`config.mk`:
```
export PLATFORM = asap7
export DESIGN_NAME = hazard_ctrl
export DESIGN_NICKNAME = d
export VERILOG_FILES = /design/src/rtl/pipes.sv /design/src/rtl/loaduse_detect.sv /design/src/rtl/hazard_ctrl.sv
export SDC_FILE = /design/constraint.sdc
export NUM_CORES = 1
export LEC_CHECK = 0
export ABC_AREA = 1
export BUFFER_PORTS_ARGS = -buffer_cell BUFx2_ASAP7_75t_R
export CAP_MARGIN = 10
export CORE_ASPECT_RATIO = 1.1
export CORE_UTILIZATION = 50
export CORNER = BC
export DETAILED_ROUTE_END_ITERATION = 16
export PLACE_DENSITY = 0.77
export RECOVER_POWER = 25
export SLEW_MARGIN = 20
export SYNTH_ARGS = -nofsm -noshare
export SYNTH_HDL_FRONTEND = slang
export SYNTH_SLANG_ARGS = --single-unit
```
`constraint.sdc`:
```
# times in ps, capacitances in fF
create_clock -name clk -period 450 [get_ports clk]
set_input_delay 90 -clock clk [delete_from_list [all_inputs] [get_ports clk]]
set_output_delay 90 -clock clk [all_outputs]
set_load 0.5 [all_outputs]
```
`src/rtl/pipes.sv`:
```
// Shared pipeline types for the five-stage core: PC and register index
// widths, the hazard scheduler state encoding and its stage control bundle.
package pipes;

  typedef logic [63:0] u64;
  typedef logic [4:0]  creg_addr_t;

  // RUN: normal issue, DWAIT: data bus transfer outstanding,
  // RWAIT: redirect parked until the in-flight fetch returns.
  typedef enum logic [1:0] {
    RUN   = 2'd0,
    DWAIT = 2'd1,
    RWAIT = 2'd2
  } hazard_state_t;

  // Per-stage hold and bubble controls driven by the hazard scheduler.
  typedef struct packed {
    logic stall_f;
    logic stall_d;
    logic stall_e;
    logic stall_m;
    logic flush_d;
    logic flush_e;
    logic flush_w;
  } hazard_ctl_t;

  // Whole pipe frozen behind the data bus; W gets a bubble because the
  // M-stage instruction has not completed.
  function automatic hazard_ctl_t ctlMemWait();
    hazard_ctl_t c;
    c         = '0;
    c.stall_f = 1'b1;
    c.stall_d = 1'b1;
    c.stall_e = 1'b1;
    c.stall_m = 1'b1;
    c.flush_w = 1'b1;
    return c;
  endfunction

endpackage

```
`src/rtl/loaduse_detect.sv`:
```
// Load-use comparator: flags a D-stage instruction that reads the
// destination of a load currently in E. Register 0 never creates a hazard.
module loaduse_detect
  import pipes::*;
(
  input  logic       ex_memread_i,
  input  creg_addr_t ex_dst_i,
  input  creg_addr_t id_ra1_i,
  input  creg_addr_t id_ra2_i,
  input  logic       id_use1_i,
  input  logic       id_use2_i,
  output logic       hazard_o
);

  logic hit1;
  logic hit2;

  assign hit1     = id_use1_i && (id_ra1_i == ex_dst_i);
  assign hit2     = id_use2_i && (id_ra2_i == ex_dst_i);
  assign hazard_o = ex_memread_i && (ex_dst_i != 5'd0) && (hit1 || hit2);

endmodule

```
`src/rtl/hazard_ctrl.sv`:
```
// Pipeline hazard and stall scheduler. Decides each cycle which stage
// registers hold, which take a bubble, and when a branch redirect may be
// released to fetch without colliding with an outstanding fetch.
// Optional feature: define HAZARD_PERF_EN to add three 32-bit wrapping
// performance counters (data-bus stall cycles, load-use cycles, redirects).
module hazard_ctrl
  import pipes::*;
(
  input  logic       clk,
  input  logic       reset,
  input  logic       ireq_valid,
  input  logic       iresp_data_ok,
  input  logic       dreq_valid,
  input  logic       dresp_data_ok,
  input  logic       ex_memread,
  input  creg_addr_t ex_dst,
  input  creg_addr_t id_ra1,
  input  creg_addr_t id_ra2,
  input  logic       id_use1,
  input  logic       id_use2,
  input  logic       br_redirect,
  input  u64         br_target,
  output logic       stall_f,
  output logic       stall_d,
  output logic       stall_e,
  output logic       stall_m,
  output logic       flush_d,
  output logic       flush_e,
  output logic       flush_w,
  output logic       pc_redirect,
  output u64         pc_target,
  output logic       drop_iresp
`ifdef HAZARD_PERF_EN
  ,
  output logic [31:0] perf_mem_stall,
  output logic [31:0] perf_ldu_stall,
  output logic [31:0] perf_redirect
`endif
);

  hazard_state_t state_q, state_d;
  logic          pendValid_q, pendValid_d;
  u64            pendPc_q, pendPc_d;

  hazard_ctl_t   ctl;
  logic          memStall;
  logic          fetchBusy;
  logic          loadUse;
  logic          redirReq;
  u64            redirTarget;

  assign memStall  = dreq_valid && !dresp_data_ok;
  assign fetchBusy = ireq_valid && !iresp_data_ok;

  // A branch resolving this cycle is always the youngest one, so its target
  // supersedes anything parked. pend_valid is never set while in RUN, so in
  // RUN the request reduces to br_redirect alone.
  assign redirReq    = br_redirect || pendValid_q;
  assign redirTarget = br_redirect ? br_target : pendPc_q;

  loaduse_detect u_loaduse (
    .ex_memread_i (ex_memread),
    .ex_dst_i     (ex_dst),
    .id_ra1_i     (id_ra1),
    .id_ra2_i     (id_ra2),
    .id_use1_i    (id_use1),
    .id_use2_i    (id_use2),
    .hazard_o     (loadUse)
  );

  // State and parked-redirect registers; reset discards any pending redirect.
  always_ff @(posedge clk or posedge reset) begin
    if (reset) begin
      state_q     <= RUN;
      pendValid_q <= 1'b0;
      pendPc_q    <= '0;
    end else begin
      state_q     <= state_d;
      pendValid_q <= pendValid_d;
      pendPc_q    <= pendPc_d;
    end
  end

  // Next state and redirect parking; a DWAIT release cycle is handled like
  // a RUN cycle that may carry the parked redirect.
  always_comb begin
    state_d     = state_q;
    pendValid_d = pendValid_q;
    pendPc_d    = pendPc_q;
    case (state_q)
      RWAIT: begin
        if (memStall) begin
          state_d = DWAIT;
        end else if (iresp_data_ok) begin
          state_d     = RUN;
          pendValid_d = 1'b0;
        end
        if (br_redirect && !(iresp_data_ok && !memStall)) begin
          pendPc_d = br_target;
        end
      end
      default: begin
        if (memStall) begin
          state_d = DWAIT;
          if (br_redirect) begin
            pendValid_d = 1'b1;
            pendPc_d    = br_target;
          end
        end else if (redirReq && fetchBusy) begin
          state_d     = RWAIT;
          pendValid_d = 1'b1;
          pendPc_d    = redirTarget;
        end else begin
          state_d     = RUN;
          pendValid_d = 1'b0;
        end
      end
    endcase
  end

  // Stage controls and redirect strobe; everything is held at zero in reset.
  always_comb begin
    ctl         = '0;
    pc_redirect = 1'b0;
    pc_target   = '0;
    drop_iresp  = 1'b0;
    if (!reset) begin
      case (state_q)
        RWAIT: begin
          if (memStall) begin
            ctl = ctlMemWait();
          end else begin
            ctl.stall_f = 1'b1;
            ctl.flush_d = 1'b1;
            if (iresp_data_ok) begin
              drop_iresp  = 1'b1;
              pc_redirect = 1'b1;
              pc_target   = redirTarget;
            end
          end
        end
        default: begin
          if (memStall) begin
            ctl = ctlMemWait();
          end else if (redirReq) begin
            ctl.flush_d = 1'b1;
            if (!fetchBusy) begin
              pc_redirect = 1'b1;
              pc_target   = redirTarget;
              drop_iresp  = iresp_data_ok;
            end
          end else if (loadUse) begin
            ctl.stall_f = 1'b1;
            ctl.stall_d = 1'b1;
            ctl.flush_e = 1'b1;
          end else if (fetchBusy) begin
            ctl.stall_f = 1'b1;
            ctl.flush_d = 1'b1;
          end
        end
      endcase
    end
  end

  assign stall_f = ctl.stall_f;
  assign stall_d = ctl.stall_d;
  assign stall_e = ctl.stall_e;
  assign stall_m = ctl.stall_m;
  assign flush_d = ctl.flush_d;
  assign flush_e = ctl.flush_e;
  assign flush_w = ctl.flush_w;

`ifdef HAZARD_PERF_EN
  logic [31:0] perfMem_q;
  logic [31:0] perfLdu_q;
  logic [31:0] perfRedir_q;

  // Event counters sample the decoded controls, so they only see events
  // that actually reached the pipeline.
  always_ff @(posedge clk or posedge reset) begin
    if (reset) begin
      perfMem_q   <= '0;
      perfLdu_q   <= '0;
      perfRedir_q <= '0;
    end else begin
      if (ctl.stall_m) perfMem_q   <= perfMem_q + 32'd1;
      if (ctl.flush_e) perfLdu_q   <= perfLdu_q + 32'd1;
      if (pc_redirect) perfRedir_q <= perfRedir_q + 32'd1;
    end
  end

  assign perf_mem_stall = perfMem_q;
  assign perf_ldu_stall = perfLdu_q;
  assign perf_redirect  = perfRedir_q;
`endif

endmodule

```
After elaboration in Yosys (flattened, before gate mapping) --
Cells that the tools add are included.
Cells by class: add/subtract/negate cells 0, multiply operators 0, div/mod/pow operators 0, $lt $le $gt $ge 0, eq/ne operators 8, shift-type cells 0, mux-type cells 51, bitwise logic cells 0, reductions and logical operators 19
Operator list (count):
- two-way mux 64 bit | 12
- two-way mux 1 bit | 27
- two-way mux 2 bit | 9
- two-way mux 7 bit | 2
- equality test 5 bit | 2
- logical AND 1 bit | 9
- inequality test 2 bit, second input constant | 4
- nonzero test 5 bit | 1
- logical NOT 1 bit | 4
- two-way mux 3 bit | 1
- inequality test 3 bit, second input constant | 1
- AND reduction 3 bit | 1
- nonzero test 3 bit | 1
- equality test 2 bit, second input constant | 1
- logical OR 1 bit | 2
- AND reduction 2 bit | 1
Word-level totals: bits in registers 67, latch bits 0, RAM bits 0, memory bits (read-only) 0, input bits 89, word-level logic and storage cells 81, memories 0

Logic depth before layout (Yosys ltp) --
Gate-level depths: netlist of the first run.
word-level depth 9, depth in mapped cells 10, mapped depth without buffers 7

Hierarchy --
A second synthesis of the first run with hierarchy kept.
Second synthesis, totals: cells, all modules 785, area, all modules 107.936 um2
Modules (own cells, without submodules):
- hazard_ctrl | times used 1, cells an instance 762, area an instance 104.947 um2, seq. area each 25.398 um2
- loaduse_detect | times used 1, cells an instance 23, area an instance 2.989 um2, seq. area each 0.000 um2

Least setup slack after synthesis of the first run --
Ideal clock, no wire load.
path kind input-to-output, start point input port reset, end point output port stall_e, arrival 320.8 ps, setup slack 39.2 ps, cell stages on the path 4, cell sequence BUFx2 -> INVx1 -> AND3x1 -> BUFx2
On the way: word-level cells in the longest chain between the ends 1
Ends and longest elaborated chain:
- start, declared | line hazard_ctrl.sv:10 | input logic reset,
- two-way mux 7 bit | line hazard_ctrl.sv:127 | if (!reset) begin
- end, declared | line hazard_ctrl.sv:25 | output logic stall_e,
Every way passes these cells.

Worst setup path after layout of the first run --
start point input port br_redirect, end point output port pc_target[30]
On the way: word-level cells in the longest chain between the ends 6, elaborated cells on any way between the ends 9, classes of those cells mux: 8; reduce/logical: 1
Ends and longest elaborated chain:
- start, declared | line hazard_ctrl.sv:21 | input logic br_redirect,
- two-way mux 64 bit
- two-way mux 64 bit | line hazard_ctrl.sv:147 | if (!fetchBusy) begin
- two-way mux 64 bit | line hazard_ctrl.sv:145 | end else if (redirReq) begin
- two-way mux 64 bit | line hazard_ctrl.sv:143 | if (memStall) begin
- two-way mux 64 bit * | line hazard_ctrl.sv:128 | case (state_q)
- two-way mux 64 bit * | line hazard_ctrl.sv:127
- end, declared | line hazard_ctrl.sv:31 | output u64 pc_target,
Mark *: on every way between the ends. The rest lies on a longest branch, timed or not.

==> results of run 1 <==
## worst max-delay path, delay by kind of cell
family / cells / cell delay [ps]
compound gates: 1 / 22
buf+inv: 3 / 78
simple gates: 2 / 37
## how the worst max path moves through the flow
stage | start | endpoint | slack (ps) | cells after the start
6_report | br_redirect | pc_target[30] | 89 | 6
5_1_grt | dresp_data_ok | pc_target[21] | 85 | 8
4_1_cts | iresp_data_ok | pc_target[26] | 99 | 9
3_5_place_dp | iresp_data_ok | pc_target[26] | 100 | 9
3_3_place_gp | iresp_data_ok | pc_target[26] | 104 | 9
2_1_floorplan | reset | stall_e | 39 | 4
## where the power goes
group	switching (mW)	total, mW	internal (mW)	leakage (nW)
clock	0.0877	0.167	0.0793	1.38
combinational	0.151	0.348	0.197	40.4
sequential	0.0529	0.321	0.268	7.52
## metal layers
layer  share of wire [%]  global-route usage (%)  wire (um)
M4                    11                    3.62        178
M3                    49                    19.2        790
M6                     0                       0          0
M2                    34                    19.8        552
M7                     0                       0          0
M5                   5.9                    4.16         96
## through the flow
step,std cells,worst slack [ps]
after floorplan,697,39.2
after global placement,909,104
after detailed placement,909,99.6
after CTS,925,99.5
after global routing,925,84.7
final,925,88.6
## Yosys cell counts, types with 3 or more instances
cell type / count
NOR2x1_ASAP7_75t_R: 139
AOI21x1_ASAP7_75t_R: 3
AO21x2_ASAP7_75t_R: 56
XOR2x2_ASAP7_75t_R: 10
BUFx2_ASAP7_75t_R: 38
AND3x1_ASAP7_75t_R: 3
AND2x2_ASAP7_75t_R: 131
AO21x1_ASAP7_75t_R: 139
DFFASRHQNx1_ASAP7_75t_R: 67
OAI21x1_ASAP7_75t_R: 3
INVx1_ASAP7_75t_R: 11
BUFx12f_ASAP7_75t_R: 8
BUFx3_ASAP7_75t_R: 6
## kinds of logic after synthesis
kind of cell | after synthesis | share of synthesized area (%)
flip-flops | 67 | 32.8
buffers and inverters | 66 | 7.98
XOR/XNOR | 10 | 2.07
AND/OR/NAND/NOR | 283 | 32.5
other | 1 | 0.0566
AO/OA/AOI/OAI | 204 | 24.5
## final cells by class
cell class	count	share of cell area, %
Clock buffer	11	1.45
Clock inverter	5	0.461
Inverter	12	0.604
Multi-Input combinational cell	497	49.8
Sequential cell	67	27.7
Tap cell	96	3.05
Tie cell	67	3.20
Timing Repair Buffer	170	13.7
## state kept, by name, summed over array words and instances, names as in the netlist
| register | cells |
|---|---|
| pendValid_q | 1 |
| state_q | 2 |
| pendPc_q | 64 |
==> flow_summary.json, run 1 <==
{
  "result_of_the_run": "completed",
  "grt_pass1_vias": 5987,
  "timing.hold.ws_ps": 51.9,
  "slew_headroom_pct": 31.0,
  "hold-path-endpoint": "pendValid_q$_DFFE_PP0P_",
  "cts_root_buf": "BUFx4_ASAP7_75t_R",
  "maxClockFrequency_mhz": 2770,
  "post-dp-hpwl_mm": 1.14,
  "fin_crit_ps": 361,
  "grt_overflow": 0,
  "worst_skew_pair.late_latency_ps": 47,
  "r2r.worst_path.cells": 9,
  "rsz_0062_raised_after_global_routing": "no",
  "tritoncts": "done",
  "timing.rr.start": "state_q[0]$_DFFE_PP0P_",
  "drt_drc_violations_left": 0,
  "max-vdd-ir-drop_mv": 2.33,
  "floorplan.core_area_um2": 153,
  "pin_count_of_the_biggest_net_entering_global_routing": 68,
  "setup.worst_path.start_class": "primary input",
  "area_of_the_multi_input_gates_um2": 45.7,
  "final_core_util_pct": 59.8,
  "fp.dieH_um": 15.0,
  "regToRegSetupSlack_ps": 147,
  "port_buffers": 161,
  "initialDrtViolationCount": 150,
  "ctsResizeCount": 0,
  "route.antenna.remaining_nets": 0,
  "antenna-diode-count": 0,
  "layout.cells.most_common": "BUFx2_ASAP7_75t_R",
  "crit_path_max_incr_delay_ps": 51,
  "maxCapViolCount": 0,
  "drt-total-wl_mm": 1.62,
  "critical_path.reg2reg.endpoint": "pendPc_q[21]$_DFFE_PP0P_",
  "initial_util_pct": 50.4,
  "syn_area_um2": 77.3,
  "worst_clock_skew_ps": 2.93,
  "grt_pass1_wl_mm": 2.66,
  "drv_slew": 0,
  "hold-path-cell-count": 2,
  "post_drt_wl_per_cell_um": 1.75,
  "routed-via-count": 6023,
  "cts.htree.levels": 3,
  "finalHoldViolCount": 0,
  "drive_above_1_share_pct": 47.2,
  "final.setup.tns_ps": 0,
  "most_used_cells_in_the_layout_excluding_fill_and_tap_cells": "BUFx2_ASAP7_75t_R (161), NOR2x1_ASAP7_75t_R (139), AO21x1_ASAP7_75t_R (139)",
  "nets": 913,
  "synth.area.top_cells": "DFFASRHQNx1_ASAP7_75t_R (33%), AO21x1_ASAP7_75t_R (16%), NOR2x1_ASAP7_75t_R (16%)",
  "transition_time_at_the_pin_with_the_least_slew_margin_ps": 221,
  "fin_total_pwr_mw": 0.835,
  "synth.yosys.seq_area_share_pct": 32.8,
  "setup_viol": 0,
  "clock_path_buffers": 2,
  "async_s_r_ff_share_synth_pct": 100,
  "netlist.area_leader.share_pct": 32.8,
  "timing.final.crit_share_pct": 80.3,
  "synth.yosys.warnings": 1,
  "synthDominantAreaCellType": "DFFASRHQNx1_ASAP7_75t_R",
  "worstPathArrival_ps": 271,
  "floorplan.rows": 48,
  "syn_avg_cell_area_um2": 0.123,
  "io_pins": 162,
  "post-cts-setup-buffer-count": 0,
  "hold_class": "reg -> reg",
  "leakagePower_nw": 49.3,
  "endpoint_kind": "primary output",
  "syn_to_final_growth_pct": 18.6,
  "cp_common_cell": "BUFx3_ASAP7_75t_R",
  "worst_hold_startpoint": "pendValid_q$_DFFE_PP0P_",
  "ff_latch_area_um2": 25.4,
  "synth.distinct_cells": 25,
  "filler_cell_count": 839,
  "initial_drt_pass_iterations": 4,
  "die_width_um": 13.9,
  "post-route-cell-area_um2": 91.7,
  "critical_path_class": "in -> out",
  "synth-seq-cells": 67,
  "cp_data_required_time_ps": 360,
  "postCtsHoldBufs": 0,
  "detail_route.vias_per_cell": 6.51,
  "cts_num_sinks": 67,
  "netlist_instances": 631,
  "design.die.area_um2": 208,
  "crit_path_top_delay_cell": "BUFx3_ASAP7_75t_R",
  "place_area_um2": 90.0,
  "synth_ff_type": "DFFASRHQNx1_ASAP7_75t_R",
  "place.gp.congestion": 0.550,
  "power_density_nw_per_um2": 9110,
  "worstPathCellList": "BUFx3 > BUFx3 > NOR2x1 > AO21x1 > AND2x2 > BUFx2",
  "path_max_fanout": 67,
  "tritoncts.num_buffers": 9,
  "grt_usage_pct": 9.54,
  "clk_transition_reported_paths_ps": 17
}
(Power assumes the default switching activity.)
==> inputs of run 2 (changes only) <==
Settings changed: CORE_UTILIZATION 50 to 49, PLACE_DENSITY 0.77 to 0.79.
Clock period 450 ps to 330 ps, I/O delays scaled along.
==> run 2 against run 1 <==
  * Utilization hardly changed
  * Count of clock-buffer cells in the layout is 2 higher
  * Sequential power is 36% higher
  * Register-to-register slack worse by 100 ps
  * Global-route usage is 0.076 points higher
  * Via count hardly changed
  * Cell area is 0.91% higher
  * Die area is 1.8% higher
  * Sequential cell count stayed put
  * Critical endpoint is now pc_target[44]
==> flow_summary.json, run 2 (same netlist as run 1, synthesis figures left out) <==
{
  "result_of_the_run": "completed",
  "worstPathArrival_ps": 262,
  "drt_drc_violations_left": 0,
  "slew_headroom_pct": 18.0,
  "clk_transition_reported_paths_ps": 16,
  "initial_drt_pass_iterations": 3,
  "crit_path_max_incr_delay_ps": 49,
  "place_inst": 911,
  "io_pins": 162,
  "grt_pass1_vias": 6083,
  "fin_total_pwr_mw": 1.15,
  "hold_class": "in -> reg",
  "routed-via-count": 6029,
  "initial_util_pct": 50.0,
  "transition_time_at_the_pin_with_the_least_slew_margin_ps": 262,
  "cts_num_sinks": 67,
  "postCtsHoldBufs": 0,
  "cp_data_required_time_ps": 264,
  "floorplan.core_area_um2": 155,
  "grt_usage_pct": 9.61,
  "largest_register_ff_count": 64,
  "grt_overflow": 0,
  "final.setup.tns_ps": 0,
  "max-vdd-ir-drop_mv": 3.30,
  "power.internal_mw": 0.755,
  "path_max_fanout": 130,
  "antenna-diode-count": 0,
  "detail_route.vias_per_cell": 6.50,
  "most_used_cells_in_the_layout_excluding_fill_and_tap_cells": "BUFx2_ASAP7_75t_R (163), AO21x1_ASAP7_75t_R (139), NOR2x1_ASAP7_75t_R (138)",
  "cts.htree.levels": 3,
  "layout.cells.most_common": "BUFx2_ASAP7_75t_R",
  "worst_skew_pair.late_latency_ps": 46,
  "initialDrtViolationCount": 164,
  "worst_clock_skew_ps": 3.03,
  "leakagePower_nw": 50.1,
  "drive_above_1_share_pct": 47.4,
  "nets": 915,
  "timing.final.crit_share_pct": 99.4,
  "place.gp.congestion": 0.558,
  "power.share.clock_pct": 20.1,
  "crit_path_top_delay_cell": "AO21x1_ASAP7_75t_R",
  "post-dp-hpwl_mm": 1.17,
  "setup.worst_path.start_class": "primary input",
  "critical_path_class": "in -> out",
  "syn_to_final_growth_pct": 19.6,
  "pin_count_of_the_biggest_net_entering_global_routing": 131,
  "post_drt_wl_per_cell_um": 1.75,
  "drv_slew": 0,
  "netSwitchingFraction_pct": 34.1,
  "largest_register": "pendPc_q",
  "tritoncts.num_buffers": 9,
  "routedLengthm2_um": 546,
  "finalHoldViolCount": 0,
  "maxCapViolCount": 0,
  "combPwrFrac_pct": 41.7,
  "floorplan.rows": 48,
  "regToRegSetupSlack_ps": 47,
  "fin_crit_ps": 328,
  "grt_pass1_wl_mm": 2.71,
  "die_width_um": 14.0,
  "design.die.area_um2": 212,
  "wl_m3_um": 810,
  "tritoncts": "done",
  "port_buffers": 161,
  "power.net_switching_mw": 0.391,
  "fp.dieH_um": 15.2,
  "route.antenna.remaining_nets": 0,
  "clock_path_buffers": 2,
  "cp_num_buf_inv": 3,
  "p_seq_share_pct": 38.2,
  "worstPathCellList": "BUFx3 > BUFx24 > AO21x1 > AND2x2 > BUFx2",
  "power_density_nw_per_um2": 12400,
  "rsz_0062_raised_after_global_routing": "no",
  "final_core_util_pct": 59.8,
  "biggestRegsByFlops": "pendPc_q (64), state_q (2), pendValid_q (1)",
  "setup_viol": 0,
  "endpoint_kind": "primary output",
  "critical-path-top-delay-family": "buffers and inverters",
  "cts_root_buf": "BUFx4_ASAP7_75t_R",
  "drt-total-wl_mm": 1.62,
  "m4_wire_len_um": 173,
  "maxClockFrequency_mhz": 3050,
  "layoutNonFillerInstCount": 927
}
==> run 2: cell types whose count changed in the layout (fill, tap and decap cells not counted), sizes merged <==
| cell | change |
|---|---|
| INV | -2 |
| BUF | +4 |
==> run 2: worst paths after layout <==
path                                               from                       end  cells past startpoint
max in group asynchronous                         reset  pendPc_q[41]$_DFFE_PP0P_                      3
min in group asynchronous                         reset  pendPc_q[56]$_DFFE_PP0P_                      3
worst min register to register  pendValid_q$_DFFE_PP0P_   pendValid_q$_DFFE_PP0P_                      2
worst min-delay path                         dreq_valid    state_q[0]$_DFFE_PP0P_                      2
worst max register to register   state_q[0]$_DFFE_PP0P_  pendPc_q[12]$_DFFE_PP0P_                      9
worst max-delay path                        br_redirect             pc_target[44]                      5
==> run 2: power groups by stage <==
stage / clock (mW) / combinational, mW / sequential [mW]
3_3_place_gp: 0 / 0.468 / 0.441
6_report: 0.230 / 0.478 / 0.437
3_5_place_dp: 0 / 0.475 / 0.443
5_1_grt: 0.240 / 0.500 / 0.442
2_1_floorplan: 0 / 0.416 / 0.437
4_1_cts: 0.232 / 0.478 / 0.437
==> run 2: metrics by stage <==
| stage | area, um^2 | worst slack [ps] | hold WS, ps |
|---|---|---|---|
| after floorplan | 80.2 | 47.6 | 49.5 |
| after global placement | 90.8 | 40.7 | 51.4 |
| after detailed placement | 90.8 | 35.2 | 51.4 |
| after CTS | 92.6 | 11.5 | 33.4 |
| after global routing | 92.5 | 3.44 | 37.1 |
| final | 92.5 | 1.98 | 38.7 |
==> run 2: per-layer routing <==
layer	vias to the layer above	global-route usage, %	share of wire, %
M6	0	0	0
M4	96	3.87	11
M3	353	20.6	50
M1	2365	-	-
M5	0	3.83	5.4
M2	3215	18.5	34
M7	-	0	0
==> run 2: worst register-to-register path, stage delays in order, from the launching register on <==
cell	delay, ps
DFFASRHQNx1_ASAP7_75t_R	40
INVx1_ASAP7_75t_R	12
NOR2x2_ASAP7_75t_R	21
INVx2_ASAP7_75t_R	15
BUFx6f_ASAP7_75t_R	31
OAI21x1_ASAP7_75t_R	30
NAND2x2_ASAP7_75t_R	47
BUFx3_ASAP7_75t_R	49
NOR2x1_ASAP7_75t_R	15
AO21x2_ASAP7_75t_R	19
==> run 2: final cells by class <==
class                      instances  area [um^2]
clock inverter                     3        0.233
multi-input combinational        497         45.7
sequential                        67         25.4
clock buffer                      13         1.53
timing repair buffer             172         13.3
fill                             851         62.2
tap                               96         2.80
tie                               67         2.93
inverter                          12        0.554
==> run 2: repair_timing <==
item,CTS,global route
setup buffers,0,0
setup endpoints to repair,1,0
gates resized for setup,1,0
==> inputs of run 3 (changes only) <==
Settings changed: CELL_PAD_IN_SITES_DETAIL_PLACEMENT set to 1, CELL_PAD_IN_SITES_GLOBAL_PLACEMENT set to 1, CORE_UTILIZATION 49 to 38, PLACE_DENSITY 0.79 to not set, PLACE_DENSITY_LB_ADDON set to 0.1.
==> run 3 against run 2 <==
  * Sequential cell count is the same
  * Global-route usage shrank 1.5 points
  * Cell count grew 1.4%
  * Via count shrank 1.6%
  * Power is 2.3% higher
  * Largest cell class unchanged
  * Worst setup slack gained 28 ps
  * Fmax rose by 9.3%
  * First-iteration DRC count down 48%
==> flow_summary.json, run 3 (same netlist as run 1, synthesis figures left out) <==
{
  "result_of_the_run": "completed",
  "detail_route.vias_per_cell": 6.31,
  "cts_root_buf": "BUFx4_ASAP7_75t_R",
  "initial_drt_pass_iterations": 3,
  "finalHoldViolCount": 0,
  "regToRegSetupSlack_ps": 67,
  "post-cts-setup-buffer-count": 0,
  "rsz_0062_raised_after_global_routing": "no",
  "cts_num_sinks": 67,
  "post-dp-hpwl_mm": 1.26,
  "final_core_util_pct": 46.2,
  "path_max_fanout": 66,
  "worst_skew_pair.late_latency_ps": 46,
  "fp.dieH_um": 17.0,
  "design.die.area_um2": 265,
  "nets": 915,
  "final.setup.tns_ps": 0,
  "tritoncts.num_buffers": 9,
  "io_pins": 162,
  "post-route-cell-area_um2": 93.0,
  "layout.cells.most_common": "BUFx2_ASAP7_75t_R",
  "clock_path_buffers": 2,
  "grt_overflow": 0,
  "leakagePower_nw": 50.3,
  "timing.rr.start": "state_q[0]$_DFFE_PP0P_",
  "postCtsHoldBufs": 0,
  "crit_path_max_incr_delay_ps": 40,
  "setup_viol": 0,
  "crit_path_top_delay_cell": "DFFASRHQNx1_ASAP7_75t_R",
  "routed-via-count": 5935,
  "max-vdd-ir-drop_mv": 3.24,
  "critical_path_class": "reg -> out",
  "layoutNonFillerInstCount": 940,
  "largest_register": "pendPc_q",
  "place_area_um2": 91.1,
  "clk_transition_reported_paths_ps": 15,
  "worst_hold_startpoint": "dreq_valid",
  "transition_time_at_the_pin_with_the_least_slew_margin_ps": 282,
  "tritoncts": "done",
  "setup.worst_path.start_class": "flip-flop",
  "grt_pass1_vias": 6131,
  "pre_cts_ws_ps": 37.0,
  "power_density_nw_per_um2": 12600,
  "cts.htree.levels": 3,
  "floorplan.core_area_um2": 201,
  "hold-path-cell-count": 2,
  "syn_to_final_growth_pct": 20.3,
  "port_buffers": 161,
  "drt_drc_violations_left": 0,
  "timing.hold.ws_ps": 40.3,
  "route.antenna.remaining_nets": 0,
  "slew_headroom_pct": 12.0,
  "timing.final.crit_share_pct": 90.9,
  "fin_total_pwr_mw": 1.17,
  "grt_pass1_wl_mm": 2.83,
  "floorplan.rows": 55,
  "fin_crit_ps": 300,
  "maxCapViolCount": 0,
  "initial_util_pct": 38.4,
  "maxClockFrequency_mhz": 3330,
  "pin_count_of_the_biggest_net_entering_global_routing": 131,
  "worstPathCellList": "INVx1 > NOR2x1 > INVx2 > BUFx6f > AND2x2 > INVx1 > OA21x2 > AND2x2 > BUFx2",
  "post_drt_wl_per_cell_um": 1.87,
  "cp_data_required_time_ps": 264,
  "worst_clock_skew_ps": 2.15,
  "antenna-diode-count": 0,
  "place.gp.congestion": 0.544,
  "filler_cell_count": 1450,
  "place_inst": 925,
  "worstPathArrival_ps": 234,
  "endpoint_kind": "primary output",
  "drv_slew": 0,
  "critical_path.reg2reg.endpoint": "pendPc_q[7]$_DFFE_PP0P_",
  "grt_usage_pct": 8.12,
  "setup_ws_ps": 30.0,
  "most_used_cells_in_the_layout_excluding_fill_and_tap_cells": "BUFx2_ASAP7_75t_R (161), NOR2x1_ASAP7_75t_R (139), AO21x1_ASAP7_75t_R (139)",
  "ctsResizeCount": 0,
  "largest_register_ff_count": 64,
  "drt-total-wl_mm": 1.76,
  "r2r.worst_path.cells": 9,
  "die_width_um": 15.6,
  "hold-path-endpoint": "state_q[0]$_DFFE_PP0P_",
  "biggestRegsByFlops": "pendPc_q (64), state_q (2), pendValid_q (1)",
  "hold_class": "in -> reg",
  "initialDrtViolationCount": 85,
  "drive_above_1_share_pct": 47.2
}
==> run 3: cell count changes in the layout (fill, tap and decap cells not counted), moves of 2 or more <==
cell / before / now
BUFx6f_ASAP7_75t_R: 5 / 3
INVx3_ASAP7_75t_R: 2 / 0
BUFx3_ASAP7_75t_R: 5 / 7
BUFx2_ASAP7_75t_R: 163 / 161
BUFx8_ASAP7_75t_R: 0 / 5
==> run 3: worst max-delay path: cells and delay by family, from the launching register on <==
kind	cells	cell delay (ps)
buf+inv	5	68
flops	1	40
simple gates	3	60
compound gates	1	16
==> run 3: metal layers <==
layer  up-vias  GRT usage [%]  routed length, um
M7           -              0                  0
M6           0              0                  0
M5           0           3.33                 95
M2        3214           17.4                705
M4          93           2.48                111
M1        2364              -                  -
M3         264           16.5                845
==> run 3: how the worst max path moves through the flow <==
stage	to	from	slack [ps]
2_1_floorplan	stall_e	reset	48
3_3_place_gp	pc_target[28]	iresp_data_ok	40
3_5_place_dp	pc_target[63]	iresp_data_ok	37
4_1_cts	flush_d	state_q[0]$_DFFE_PP0P_	25
5_1_grt	flush_d	state_q[0]$_DFFE_PP0P_	16
6_report	flush_d	state_q[0]$_DFFE_PP0P_	30
==> run 3: cell type report <==
| cell class | instances | area [um^2] | share of cell area [%] |
|---|---|---|---|
| multi-input combinational | 497 | 45.7 | 49.1 |
| sequential | 67 | 25.4 | 27.3 |
| timing repair buffer | 172 | 13.2 | 14.2 |
| tap | 110 | 3.21 | 3.45 |
| tie | 67 | 2.93 | 3.15 |
| clock buffer | 15 | 2.03 | 2.18 |
| inverter | 12 | 0.554 | 0.596 |
==> run 3: power by group <==
part | total (mW) | internal (mW) | switching [mW]
Sequential | 0.438 | 0.366 | 0.0721
Clock | 0.258 | 0.153 | 0.105
Combinational | 0.475 | 0.268 | 0.207
Total | 1.17 | 0.787 | 0.385
